**src/rtl/staggered_adder_pkg.sv**
```systemverilog
`default_nettype none
// ============================================================================
// Module   : staggered_adder_pkg
// Purpose  : Shared defaults and stage-count helper for the staggered adder.
// Revision : 1.0  initial release
// ============================================================================
package staggered_adder_pkg;

  localparam int N_DEF = 16;
  localparam int W_DEF = 4;

  function automatic int stages_of(input int n, input int w);
    return n / w;
  endfunction

endpackage
`default_nettype wire

```
**src/rtl/staggered_adder_slice.sv**
```systemverilog
`default_nettype none
// ============================================================================
// Module   : staggered_adder_slice
// Purpose  : Registered W-bit adder with carry in/out; one pipeline stage.
// Revision : 1.0  initial release
// ============================================================================
module staggered_adder_slice
  import staggered_adder_pkg::*;
#(
  parameter int W = W_DEF
) (
  input  logic         Clock,
  input  logic         Reset_n,
  input  logic [W-1:0] a,
  input  logic [W-1:0] b,
  input  logic         cin,
  output logic [W-1:0] sum,
  output logic         cout
);

  logic [W:0] w_total;

  assign w_total = {1'b0, a} + {1'b0, b} + {{W{1'b0}}, cin};

  always_ff @(posedge Clock) begin
    if (!Reset_n) begin
      sum  <= '0;
      cout <= 1'b0;
    end else begin
      sum  <= w_total[W-1:0];
      cout <= w_total[W];
    end
  end

endmodule
`default_nettype wire

```
**src/rtl/staggered_adder.sv**
```systemverilog
`default_nettype none
// ============================================================================
// Module   : staggered_adder
// Purpose  : Fully pipelined N-bit adder, one W-bit chunk per stage, with
//            input skew and output deskew so S/CO emerge aligned.
// Revision : 1.0  initial release
// ============================================================================
module staggered_adder
  import staggered_adder_pkg::*;
#(
  parameter int N = N_DEF,
  parameter int W = W_DEF
) (
  input  logic         Clock,
  input  logic         Reset_n,
  input  logic [N-1:0] A,
  input  logic [N-1:0] B,
  input  logic         CI,
  output logic [N-1:0] S,
  output logic         CO
);

  localparam int STAGES = stages_of(N, W);

  if ((N % W) != 0 || W < 1 || W > N) begin : g_bad_width
    $error("staggered_adder: N must be a positive multiple of W");
  end

  logic [N-1:0]    r_a;
  logic [N-1:0]    r_b;
  logic            r_ci;
  logic [STAGES:0] w_carry;

  // Stage 0: capture the full operand set every edge.
  always_ff @(posedge Clock) begin
    if (!Reset_n) begin
      r_a  <= '0;
      r_b  <= '0;
      r_ci <= 1'b0;
    end else begin
      r_a  <= A;
      r_b  <= B;
      r_ci <= CI;
    end
  end

  assign w_carry[0] = r_ci;
  assign CO         = w_carry[STAGES];

  for (genvar j = 0; j < STAGES; j++) begin : g_chunk
    logic [W-1:0] w_a_in;
    logic [W-1:0] w_b_in;
    logic [W-1:0] w_sum;

    // Chunk j waits j cycles so it meets the carry rippling up from below.
    if (j == 0) begin : g_no_skew
      assign w_a_in = r_a[W-1:0];
      assign w_b_in = r_b[W-1:0];
    end else begin : g_skew
      logic [W-1:0] r_a_dly [j];
      logic [W-1:0] r_b_dly [j];

      always_ff @(posedge Clock) begin
        if (!Reset_n) begin
          for (int d = 0; d < j; d++) begin
            r_a_dly[d] <= '0;
            r_b_dly[d] <= '0;
          end
        end else begin
          r_a_dly[0] <= r_a[j*W +: W];
          r_b_dly[0] <= r_b[j*W +: W];
          for (int d = 1; d < j; d++) begin
            r_a_dly[d] <= r_a_dly[d-1];
            r_b_dly[d] <= r_b_dly[d-1];
          end
        end
      end

      assign w_a_in = r_a_dly[j-1];
      assign w_b_in = r_b_dly[j-1];
    end

    staggered_adder_slice #(
      .W (W)
    ) u_slice (
      .Clock   (Clock),
      .Reset_n (Reset_n),
      .a       (w_a_in),
      .b       (w_b_in),
      .cin     (w_carry[j]),
      .sum     (w_sum),
      .cout    (w_carry[j+1])
    );

    if (j == STAGES - 1) begin : g_no_deskew
      assign S[j*W +: W] = w_sum;
    end else begin : g_deskew
      logic [W-1:0] r_sum_dly [STAGES-1-j];

      always_ff @(posedge Clock) begin
        if (!Reset_n) begin
          for (int d = 0; d < STAGES - 1 - j; d++) begin
            r_sum_dly[d] <= '0;
          end
        end else begin
          r_sum_dly[0] <= w_sum;
          for (int d = 1; d < STAGES - 1 - j; d++) begin
            r_sum_dly[d] <= r_sum_dly[d-1];
          end
        end
      end

      assign S[j*W +: W] = r_sum_dly[STAGES-2-j];
    end
  end

endmodule
`default_nettype wire

```
**config.mk**
```make
export PLATFORM = asap7
export DESIGN_NAME = staggered_adder
export DESIGN_NICKNAME = d
export VERILOG_FILES = /design/src/rtl/staggered_adder_pkg.sv /design/src/rtl/staggered_adder_slice.sv /design/src/rtl/staggered_adder.sv
export SDC_FILE = /design/constraint.sdc
export NUM_CORES = 1
export LEC_CHECK = 0
export BUFFER_PORTS_ARGS = -buffer_cell BUFx2_ASAP7_75t_R
export CAP_MARGIN = 20
export CORE_AREA = 1.2 1.2 12.7 12.9
export CORNER = TC
export DETAILED_ROUTE_END_ITERATION = 6
export DIE_AREA = 0 0 13.9 14.1
export PLACE_DENSITY = 0.76
export SLEW_MARGIN = 5
export SYNTH_ARGS = -nofsm -noshare
export SYNTH_HDL_FRONTEND = slang
export SYNTH_SLANG_ARGS = --single-unit
```
**constraint.sdc**
```tcl
# times in ps, capacitances in fF
create_clock -name Clock -period 530 [get_ports Clock]
set_input_delay 53 -clock Clock [delete_from_list [all_inputs] [get_ports Clock]]
set_output_delay 53 -clock Clock [all_outputs]
set_load 2 [all_outputs]
```
==> results by group, run 1 <==
Timing
  – Min Tclk post-route: 250 ps
  – RSZ-0062 raised after global routing: no
  – Final setup margin: roughly 280 ps
  – Clock Skew: 8.25 ps
  – Post-route setup TNS: 0 ps
  – Max Slew Vio Count: 0
  – Hold Violations, Final: 0
  – Final period util: between 40 and 50%
  – Max Freq: 3.99 GHz
  – Slew margin rel.: a little over half
  – # setup viols final: 0
  – Slew @ Worst Pin: 146 ps

Die
  – Die Wd: between 10 and 15 µm
  – Die area: approximately 200 µm²
  – Initial core utilization: approximately 45%
  – Num rows: 42
  – Die Span Y: 14.1 µm
  – IO Count: 52
  – Core area: 130 µm²

Routing
  – Total wire length: between 500 and 600 µm
  – Drt drc: 0
  – Avg WL per Cell: about 1.1 µm
  – Vias per cell: 4.69
  – 1st-pass router iterations: 4
  – M4 WL: approximately 50 µm
  – M3 wire len: around 270 µm
  – DR vias: 2485
  – Initial drt markers: 31
  – WL M2: 212 µm
  – Post-DRT Antenna Nets: 0

Run
  – Maximum capacitance violations: 0

Clocking
  – Clk root buf: BUFx4
  – CTS tree: built
  – Clk buf depth: 2
  – Post_cts resized: 0
  – Post-CTS Hold Fix Bufs: 33
  – CTS sink count: 125
  – Number of CTS-inserted buffers: 17
  – Post-CTS setup buffer count: 0
  – CTS HTree Levels: 4
  – Reg clk slew, reported paths: 14 ps
  – Clk Latency, worst-skew pair: about 84 ps

Global routing
  – Tot GR Track Use: between 4 and 5%
  – Largest net degree at the start of global routing: 45
  – Overflow after GRT: 0
  – Vias in the first global route: between 2000 and 3000
  – First-pass GRT wire length: between 1 and 1.5 mm

Placed design
  – Final RePlAce weighted congestion: just under 0.5
  – # port buffers: around 50
  – Post-DP HPWL: approximately 430 µm
  – Post-place setup slack: between 200 and 250 ps

Logic synthesis
  – Post-synthesis sequential area ratio: 63.1%
  – Syn nets: between 300 and 400
  – Mapped Cells: 349
  – Cell types occupying the most area after synthesis: DFFHQNx1, NOR2x1, AND2x2, MAJx2, FAx1
  – YS warnings: 4
  – Post-synth top area cell: DFFHQNx1
  – Mapped Avg Cell Area: around 0.17 µm²
  – #FFs+latches synth: around 130
  – Synth top area share: between 60% and 70%
  – Yosys cell types: 14
  – Cell area after synthesis: 57.8 µm²

Worst setup path
  – CP Launch Type: register
  – WS Path Type: reg2reg
  – Crit Path Max Fanout: 2
  – Worst EP arrival: 320 ps
  – Crit end category: register
  – Required time of the critical path: about 600 ps

Power and ir drop
  – Leakage: roughly 60 nW
  – PwrDens: between 9000 and 10000 nW/µm²
  – Peak VDD IR: 2.94 mV
  – Power, Total: approximately 0.00064 W

Status
  – Run status: completed

Worst hold path
  – HP Class: in2reg

Cells and area
  – Synth-to-layout area growth: 21.3%
  – Fin nets: 476
  – Most common cell after layout, fill and taps aside: DFFHQNx1
  – Commonest cells after routing, fill and taps aside: DFFHQNx1, BUFx2, NOR2x1, AND2x2, INVx1
  – Fillcell total: 576
  – Fraction of layout instances using a drive strength above 1: between 40% and 50%
  – Inserted Diodes: 0
cell type report:
| class | instances | area (µm²) | area share (%) |
|---|---|---|---|
| Inverter | 38 | 1.69 | 2.41 |
| Clock buffer | 27 | 5.16 | 7.36 |
| Timing Repair Buffer | 86 | 6.36 | 9.07 |
| Tap cell | 84 | 2.45 | 3.49 |
| Clock inverter | 5 | 0.452 | 0.645 |
| Multi-Input combinational cell | 165 | 17.5 | 25.0 |
| Sequential cell | 125 | 36.5 | 52.0 |
cells by family after synthesis:
| kind of cell | count (synthesis) | synth area share [%] |
|---|---|---|
| and+or+nand+nor | 125 | 19.3 |
| DFF | 125 | 63.1 |
| buffers and inverters | 59 | 6.61 |
| xor gates and xnor gates | 16 | 4.54 |
| adders and majority gates | 24 | 6.46 |
worst paths after layout:
kind,startpoint,end,slack [ps],cells past startpoint
worst min register to register,g_chunk[0].u_slice.sum[0]$_SDFF_PN0_,g_chunk[0].g_deskew.r_sum_dly[0][0]$_SDFF_PN0_,42,1
worst max register to register,g_chunk[3].g_skew.r_b_dly[0][8]$_SDFF_PN0_,g_chunk[3].u_slice.sum[2]$_SDFF_PN0_,280,7
worst min-delay path,A[13],r_a[13]$_SDFF_PN0_,6,3
worst max-delay path,g_chunk[3].g_skew.r_b_dly[0][8]$_SDFF_PN0_,g_chunk[3].u_slice.sum[2]$_SDFF_PN0_,280,7
power by group:
group          internal, W  switching [W]  total [W]
clock             0.000203       0.000109   0.000312
sequential        0.000292     0.00000548   0.000298
combinational    0.0000190      0.0000145  0.0000335
total             0.000514       0.000129   0.000643
synthesized netlist by cell type:
| cell | count |
|---|---|
| DFFHQNx1 | 125 |
| NOR2x1 | 82 |
| AND2x2 | 39 |
| INVx1 | 37 |
| MAJx2 | 16 |
| BUFx2 | 12 |
| BUFx6f | 8 |
| FAx1 | 8 |
| XNOR2x2 | 6 |
| XOR2x2 | 6 |
| AND2x4 | 4 |
| XNOR2x1 | 4 |
| BUFx3 | 1 |
| INVx3 | 1 |
stage by stage:
| stage | hold WS (ps) | std cells | util (%) | instance area [µm²] |
|---|---|---|---|---|
| after floorplan | 48.2 | 349 | - | 57.8 |
| after global placement | 48.9 | 465 | 47.8 | 62.1 |
| after detailed placement | 49.1 | 465 | 47.8 | 62.1 |
| after CTS | 4.56 | 530 | 54.0 | 70.1 |
| after global routing | 1.25 | 530 | 54.0 | 70.1 |
| final | 5.98 | 530 | 54.0 | 70.1 |
registers in the layout, indices dropped and copies added, names as in the netlist:
name	flops
g_chunk.g_deskew.r_sum_dly	24
g_chunk.g_skew.r_a_dly	24
g_chunk.g_skew.r_b_dly	24
g_chunk.u_slice.cout	4
g_chunk.u_slice.sum	16
r_a	16
r_b	16
r_ci	1
critical path: stages, from the launching register on:
cell,delay (ps)
DFFHQNx1,50
INVx1,14
FAx1,36
INVx1,21
FAx1,36
XOR2x2,34
XNOR2x2,28
AND2x2,19
routing by layer:
metal / GRT usage (%) / share of wire (%) / up-vias
M6: 0 / 0 / 0
M4: 3.16 / 8.8 / 32
M2: 7.00 / 37 / 1212
M5: 2.33 / 5.5 / 0
M1: - / - / 1161
M7: 0 / 0 / -
M3: 8.10 / 48 / 80
(Power assumes the default switching activity.)
==> run 2: changes to the inputs <==
ABC_AREA = 1   (was not set)
PLACE_DENSITY = 0.79   (was 0.76)
clock period = 210 ps   (was 530 ps; I/O delays follow)
==> run 2 against run 1 <==
Net effect:
- sequential share of layout area down 5.5 points
- final area up 12%
- largest power group unchanged
- register-to-register slack worse by 290 ps
- via count up 25%
- total power rose to 2.8 times the previous value
- sequential cell count unchanged
- the run now ends with setup timing unresolved
- synthesized area up 1.2%
- highest routed layer unchanged
==> results by group, run 2 <==
Placed design
  – Post-DP HPWL: 456 µm (was 429 µm)
  – Final RePlAce weighted congestion: 0.520 (was 0.497)
  – # port buffers: 51 (unchanged)
  – Post-Place Cell Area: 64.1 µm² (was 62.1 µm²)
  – DP Cell Count: 504 (was 465)

Logic synthesis
  – Yosys cell types: 17 (was 14)
  – #FFs+latches synth: 125 (unchanged)
  – Synth top area share: 62.3% (was 63.1%)
  – Async S/R FF share, synth: 0% (unchanged)
  – Synth Flop Type: DFFHQNx1 (unchanged)
  – Mapped Cells: 377 (was 349)
  – Largest family of logic cells by synthesized area: simple AND/OR/NAND/NOR gates (unchanged)
  – Mapped Avg Cell Area: 0.155 µm² (was 0.166 µm²)
  – Post-synth top area cell: DFFHQNx1 (unchanged)
  – Post-synthesis sequential area ratio: 62.3% (was 63.1%)
  – Cell types occupying the most area after synthesis: DFFHQNx1, NOR2x1, AND2x2, INVx1, FAx1 (was DFFHQNx1, NOR2x1, AND2x2, MAJx2, FAx1)
  – Most numerous cell in the Yosys netlist: DFFHQNx1 (unchanged)
  – Adder and majority gate portion of the synthesized area: 2.79% (was 6.46%)
  – YS warnings: 4 (unchanged)
  – Syn nets: 420 (was 392)
  – XOR/XNOR Fraction of Synth Area: 1.10% (was 4.54%)
  – Compound-Gate Fraction of Synth Area: 5.29% (was 0%)
  – Synth top cells by count: DFFHQNx1, NOR2x1, INVx1 (was DFFHQNx1, NOR2x1, AND2x2)
  – Simple-Gate Fraction of Synth Area: 21.7% (was 19.3%)
  – Cell area after synthesis: 58.5 µm² (was 57.8 µm²)

Worst setup path
  – Crit end category: register (unchanged)
  – R2r endpoint: g_chunk[2].u_slice.sum[2]$_SDFF_PN0_ (was g_chunk[3].u_slice.sum[2]$_SDFF_PN0_)
  – CP Buf/Inv Count: 4 (was 2)
  – Worst-path cell chain: INVx2, FAx1, BUFx3, FAx1, INVx1, BUFx3, OAI21x1, AND3x1 (was INVx1, FAx1, INVx1, FAx1, XOR2x2, XNOR2x2, AND2x2)
  – Path depth of the worst reg2reg path: 8 (was 7)
  – Critical Path Start: g_chunk[2].g_skew.r_b_dly[0][4]$_SDFF_PN0_ (was g_chunk[3].g_skew.r_b_dly[0][8]$_SDFF_PN0_)
  – Required time of the critical path: 277 ps (was 599 ps)
  – Top delay family on crit path: buffers and inverters (was adder cells)
  – Crit Path Max Fanout: 3 (was 2)
  – RR Startpoint: g_chunk[2].g_skew.r_b_dly[0][4]$_SDFF_PN0_ (was g_chunk[3].g_skew.r_b_dly[0][8]$_SDFF_PN0_)
  – Worst EP arrival: 292 ps (was 320 ps)
  – WS Path Type: reg2reg (unchanged)
  – CP max stage cell: DFFHQNx1 (unchanged)
  – Slowest stage delay, CP: 53 ps (was 50 ps)
  – CP Depth: 8 (was 7)
  – CP Launch Type: register (unchanged)
  – R2R setup slack: -15 ps (was 280 ps)
  – Critical path destination: g_chunk[2].u_slice.sum[2]$_SDFF_PN0_ (was g_chunk[3].u_slice.sum[2]$_SDFF_PN0_)

Clocking
  – Clk buf depth: 2 (unchanged)
  – CTS HTree Levels: 4 (unchanged)
  – Clk root buf: BUFx4 (unchanged)
  – Clk Latency, worst-skew pair: 83 ps (was 84 ps)
  – CTS sink count: 125 (unchanged)
  – Number of CTS-inserted buffers: 17 (unchanged)
  – Reg clk slew, reported paths: 15 ps (was 14 ps)
  – CTS tree: built (unchanged)

Cells and area
  – Fin nets: 584 (was 476)
  – Layout Cells excl Fill: 637 (was 530)
  – Most common cell after layout, fill and taps aside: BUFx2 (was DFFHQNx1)
  – Top flop regs: g_chunk.g_deskew.r_sum_dly x24, g_chunk.g_skew.r_a_dly x24, g_chunk.g_skew.r_b_dly x24 (unchanged)
  – Synth-to-layout area growth: 34.2% (was 21.3%)
  – Utilization after layout: 60.4% (was 54.0%)
  – Design Area, Final: 78.4 µm² (was 70.1 µm²)
  – Fraction of layout instances using a drive strength above 1: 46.7% (was 42.6%)
  – Inserted Diodes: 0 (unchanged)
  – Commonest cells after routing, fill and taps aside: BUFx2, DFFHQNx1, NOR2x1, AND2x2, INVx1 (was DFFHQNx1, BUFx2, NOR2x1, AND2x2, INVx1)

Timing
  – Slew @ Worst Pin: 127 ps (was 146 ps)
  – Clock Skew: 5.51 ps (was 8.25 ps)
  – Max Slew Vio Count: 0 (unchanged)
  – Min Tclk post-route: 225 ps (was 250 ps)
  – # setup viols final: 5 (was 0)
  – Hold Violations, Final: 0 (unchanged)
  – Post-route setup TNS: -46.1 ps (was 0 ps)
  – Final setup margin: -14.8 ps (was 280 ps)
  – Final period util: 107% (was 47.2%)
  – RSZ-0062 raised after global routing: yes (was no)
  – Max Freq: 4.45 GHz (was 3.99 GHz)
  – Slew margin rel.: 60.2% (was 54.3%)

Die
  – Die Wd: 13.9 µm (unchanged)
  – Die Span Y: 14.1 µm (unchanged)
  – IO Count: 52 (unchanged)
  – Initial core utilization: 45.0% (was 44.5%)
  – Die area: 196 µm² (unchanged)
  – Core area: 130 µm² (unchanged)
  – Num rows: 42 (unchanged)

Run
  – Maximum capacitance violations: 0 (unchanged)

Power and ir drop
  – Leakage: 70.2 nW (was 60.5 nW)
  – PwrDens: 22900 nW/µm² (was 9170 nW/µm²)
  – Peak VDD IR: 9.62 mV (was 2.94 mV)

Global routing
  – Vias in the first global route: 3241 (was 2639)
  – Overflow after GRT: 0 (unchanged)
  – Largest net degree at the start of global routing: 44 (was 45)
  – First-pass GRT wire length: 1.29 mm (was 1.01 mm)
  – Tot GR Track Use: 5.25% (was 4.15%)

Routing
  – Vias per cell: 4.89 (was 4.69)
  – 1st-pass router iterations: 2 (was 4)
  – Post-DRT Antenna Nets: 0 (unchanged)
  – Avg WL per Cell: 1.16 µm (was 1.07 µm)
  – Total wire length: 736 µm (was 566 µm)
  – Initial drt markers: 75 (was 31)
  – DR vias: 3116 (was 2485)
  – Drt drc: 0 (unchanged)

Worst hold path
  – HP Class: in2reg (unchanged)
  – Hold Path Stages: 4 (was 3)

Status
  – Run status: finished, violations left (was completed)
  – Failing checks: setup timing
-- run 2: changes by cell type in the layout (fill, tap and decap cells not counted), moves of 6 or more --
| cell | before | now |
|---|---|---|
| NOR2x1 | 82 | 94 |
| BUFx3 | 1 | 11 |
| OAI21x1 | 0 | 8 |
| MAJx2 | 16 | 0 |
| XNOR2x2 | 6 | 0 |
| AOI21x1 | 0 | 12 |
| BUFx2 | 87 | 151 |
| INVx2 | 0 | 9 |
-- run 2: what timing repair did --
action	4_1_cts	5_1_grt
hold endpoints to repair	59	0
setup buffers	2	0
hold buffers	100	0
gates resized for setup	2	7
pin swaps	6	5
endpoints found under the setup margin	7	11
-- run 2: metrics by stage --
| step | hold slack (ps) | total power (W) | worst slack, ps |
|---|---|---|---|
| floorplan | 27.0 | 0.000830 | -15.9 |
| global placement | 43.6 | 0.000844 | -16.3 |
| detailed placement | 43.7 | 0.000845 | -22.0 |
| CTS | 5.09 | 0.00180 | -13.2 |
| global route | 0.520 | 0.00184 | -19.6 |
| finish | 3.66 | 0.00180 | -14.8 |
-- run 2: layout make-up --
cell class / instances / area [µm²]
fillers: 537 / 51.4
flip-flops and latches: 125 / 36.5
multi-input cells: 185 / 18.1
repair buffers: 166 / 12.6
clock buffers: 25 / 6.17
well taps: 84 / 2.45
inverters: 46 / 2.20
clock inverters: 6 / 0.569
-- run 2: where the power goes --
group	switching (W)	internal, W	total (W)
Clock	0.000299	0.000644	0.000943
Sequential	0.0000137	0.000736	0.000749
Combinational	0.0000456	0.0000622	0.000108
-- run 2: worst min-delay path by stage --
stage,to,startpoint
after floorplan,r_a[0]$_SDFF_PN0_,A[0]
after global placement,r_a[2]$_SDFF_PN0_,A[2]
after detailed placement,r_b[2]$_SDFF_PN0_,B[2]
after CTS,r_b[0]$_SDFF_PN0_,B[0]
after global routing,g_chunk[3].g_skew.r_b_dly[0][3]$_SDFF_PN0_,Reset_n
final,g_chunk[3].g_skew.r_b_dly[0][3]$_SDFF_PN0_,Reset_n
-- run 2: cell families after synthesis --
| kind of cell | count (synthesis) |
|---|---|
| AO/OA/AOI/OAI | 28 |
| buffers and inverters | 67 |
| adder cells (fa/ha/maj) | 8 |
| XOR/XNOR | 4 |
| flip-flops | 125 |
| AND/OR/NAND/NOR | 145 |
-- run 2: metal layers --
metal	up-vias	wire, µm	GRT usage (%)
M2	1551	256	8.79
M6	0	0	0
M3	108	383	11.1
M5	0	27	2.33
M1	1422	-	-
M4	35	68	3.53
M7	-	0	0
-- run 2: tightest hold or removal path, delay by kind of cell --
kind	cells	cell delay (ps)
buf+inv	3	57
simple gates	1	17
==> run 3: changes to the inputs <==
CTS_CLUSTER_SIZE = 24   (was not set)
RECOVER_POWER = 50   (was not set)
==> run 3 against run 2 <==
Net effect:
- the flow still finishes with violations (setup timing)
- setup slack is essentially flat
- routed wire length stayed put
- die area is the same
- final area down 0.39%
- global-route usage unchanged
- total power down 0.12%
- combinational power barely moved
- count of clock-buffer cells in the layout is the same
- clock skew about the same
- sequential cell count unchanged
- non-clock buffer count unchanged
- cell count did not move
- critical endpoint unchanged
- highest routed layer unchanged
==> results by group, run 3 (synthesized netlist as in run 2, its figures left out) <==
Status
  – Run status: finished, violations left (unchanged)
  – Failing checks: setup timing (unchanged)

Global routing
  – First-pass GRT wire length: 1.29 mm (unchanged)
  – Largest net degree at the start of global routing: 44 (unchanged)
  – Overflow after GRT: 0 (unchanged)
  – Tot GR Track Use: 5.25% (unchanged)
  – Vias in the first global route: 3241 (unchanged)

Die
  – Die Span Y: 14.1 µm (unchanged)
  – Die area: 196 µm² (unchanged)
  – IO Count: 52 (unchanged)
  – Initial core utilization: 45.0% (unchanged)
  – Num rows: 42 (unchanged)
  – Die Wd: 13.9 µm (unchanged)
  – Core area: 130 µm² (unchanged)

Cells and area
  – Fraction of layout instances using a drive strength above 1: 46.7% (unchanged)
  – Utilization after layout: 60.2% (was 60.4%)
  – Multi-input gate area: 18.1 µm² (unchanged)
  – Layout Cells excl Fill: 637 (unchanged)
  – Fillcell total: 542 (was 537)
  – Top flop regs: g_chunk.g_deskew.r_sum_dly x24, g_chunk.g_skew.r_a_dly x24, g_chunk.g_skew.r_b_dly x24 (unchanged)
  – Inserted Diodes: 0 (unchanged)
  – Reg area: 36.5 µm² (unchanged)
  – Commonest cells after routing, fill and taps aside: BUFx2, DFFHQNx1, NOR2x1, AND2x2, INVx1 (unchanged)
  – Synth-to-layout area growth: 33.6% (was 34.2%)
  – Fin nets: 584 (unchanged)
  – Design Area, Final: 78.1 µm² (was 78.4 µm²)
  – Most common cell after layout, fill and taps aside: BUFx2 (unchanged)

Worst setup path
  – Crit Path Max Fanout: 3 (unchanged)
  – R2r endpoint: g_chunk[2].u_slice.sum[2]$_SDFF_PN0_ (unchanged)
  – CP Buf/Inv Count: 4 (unchanged)
  – Path depth of the worst reg2reg path: 8 (unchanged)
  – CP max stage cell: DFFHQNx1 (unchanged)
  – Required time of the critical path: 277 ps (about the same)
  – CP Launch Type: register (unchanged)
  – RR Startpoint: g_chunk[2].g_skew.r_b_dly[0][4]$_SDFF_PN0_ (unchanged)
  – WS Path Type: reg2reg (unchanged)
  – Crit end category: register (unchanged)
  – Slowest stage delay, CP: 53 ps (about the same)
  – Top delay family on crit path: buffers and inverters (unchanged)
  – Worst-path cell chain: INVx2, FAx1, BUFx3, FAx1, INVx1, BUFx3, OAI21x1, AND3x1 (unchanged)
  – Worst EP arrival: 292 ps (about the same)
  – R2R setup slack: -15 ps (about the same)

Timing
  – Hold Violations, Final: 0 (unchanged)
  – Max Slew Vio Count: 0 (unchanged)
  – Min Tclk post-route: 225 ps (about the same)
  – Clock Skew: 5.51 ps (about the same)
  – Final period util: 107% (about the same)
  – Slew margin rel.: 60.4% (was 60.2%)
  – # setup viols final: 5 (unchanged)
  – Max Freq: 4.45 GHz (about the same)
  – RSZ-0062 raised after global routing: yes (unchanged)
  – Slew @ Worst Pin: 127 ps (about the same)
  – Final setup margin: -14.8 ps (about the same)

Clocking
  – CTS tree: built (unchanged)
  – Number of CTS-inserted buffers: 17 (unchanged)
  – Clk root buf: BUFx4 (unchanged)
  – CTS sink count: 125 (unchanged)
  – CTS HTree Levels: 4 (unchanged)
  – Reg clk slew, reported paths: 15 ps (about the same)
  – Clk buf depth: 2 (unchanged)
  – Clk Latency, worst-skew pair: 83 ps (about the same)

Worst hold path
  – Hold Startpoint: Reset_n (unchanged)
  – Worst Hold Path EP: g_chunk[3].g_skew.r_b_dly[0][9]$_SDFF_PN0_ (was g_chunk[3].g_skew.r_b_dly[0][3]$_SDFF_PN0_)
  – Hold Path Stages: 4 (unchanged)
  – HP Class: in2reg (unchanged)

Placed design
  – Post-Place Cell Area: 64.1 µm² (unchanged)
  – Post-DP HPWL: 456 µm (unchanged)
  – DP Cell Count: 504 (unchanged)
  – Post-place setup slack: -22.0 ps (unchanged)
  – Final RePlAce weighted congestion: 0.520 (unchanged)
  – # port buffers: 51 (unchanged)

Routing
  – Total wire length: 736 µm (unchanged)
  – Top Layer Used: M5 (unchanged)
  – Drt drc: 0 (unchanged)
  – M3 wire len: 383 µm (unchanged)
  – DR vias: 3116 (unchanged)
  – Initial drt markers: 73 (was 75)
  – Vias per cell: 4.89 (unchanged)
  – 1st-pass router iterations: 2 (unchanged)
  – M4 WL: 67 µm (was 68 µm)
  – WL M2: 258 µm (was 256 µm)
  – Post-DRT Antenna Nets: 0 (unchanged)
  – Avg WL per Cell: 1.16 µm (unchanged)

Power and ir drop
  – Leakage: 69.6 nW (was 70.2 nW)
  – PwrDens: 23000 nW/µm² (was 22900 nW/µm²)
  – Peak VDD IR: 9.62 mV (about the same)
  – Power, Total: 0.00180 W (about the same)

Run
  – Maximum capacitance violations: 0 (unchanged)
-- run 3: worst max-delay path by stage --
| stage | start | slack, ps | endpoint | cells after the start |
|---|---|---|---|---|
| after floorplan | g_chunk[1].g_skew.r_a_dly[0][0]$_SDFF_PN0_ | -16 | g_chunk[1].u_slice.sum[2]$_SDFF_PN0_ | 6 |
| after global routing | g_chunk[2].g_skew.r_b_dly[0][4]$_SDFF_PN0_ | -20 | g_chunk[2].u_slice.sum[2]$_SDFF_PN0_ | 8 |
| final | g_chunk[2].g_skew.r_b_dly[0][4]$_SDFF_PN0_ | -15 | g_chunk[2].u_slice.sum[2]$_SDFF_PN0_ | 8 |
| after CTS | g_chunk[2].g_skew.r_a_dly[0][4]$_SDFF_PN0_ | -13 | g_chunk[2].u_slice.sum[2]$_SDFF_PN0_ | 8 |
| after global placement | g_chunk[2].g_skew.r_b_dly[0][4]$_SDFF_PN0_ | -16 | g_chunk[2].u_slice.sum[3]$_SDFF_PN0_ | 8 |
| after detailed placement | g_chunk[2].g_skew.r_b_dly[0][4]$_SDFF_PN0_ | -22 | g_chunk[2].u_slice.sum[3]$_SDFF_PN0_ | 8 |
-- run 3: timing repair --
item,4_1_cts,5_1_grt
hold endpoints to repair,59,0
gates resized for setup,2,7
hold buffers,100,0
gates cloned,0,0
setup buffers,2,0
endpoints found under the setup margin,7,11
pin swaps,6,5
-- run 3: layout make-up --
cell class,count,share of cell area [%]
clock buffers,25,7.89
well taps,84,3.13
clock inverters,6,0.728
repair buffers,166,15.7
flip-flops and latches,125,46.7
inverters,46,2.82
multi-input cells,185,23.1
-- run 3: stage by stage --
step / TNS (ps) / hold slack, ps
floorplan: -83.3 / 27.0
global placement: -45.8 / 43.6
detailed placement: -89.6 / 43.7
CTS: -39.4 / 5.09
global route: -99.9 / -1.35
finish: -46.1 / 2.55
-- run 3: routing by layer --
layer  vias to the layer above  track usage, %
M7                           -               0
M6                           0               0
M5                           0            2.33
M4                          35            3.53
M3                         105            11.1
M2                        1554            8.79
M1                        1422               -
-- run 3: power by group --
group	internal (W)	leakage, nW	switching (W)
clock network	0.000644	10.2	0.000299
logic	0.0000605	31.4	0.0000453
registers	0.000736	27.9	0.0000137
-- run 3: worst reg2reg max path, stage by stage (launching register included) --
cell and delay, ps:
DFFHQNx1 53, INVx2 14, FAx1 19, BUFx3 26
FAx1 25, INVx1 19, BUFx3 22, OAI21x1 7
AND3x1 26
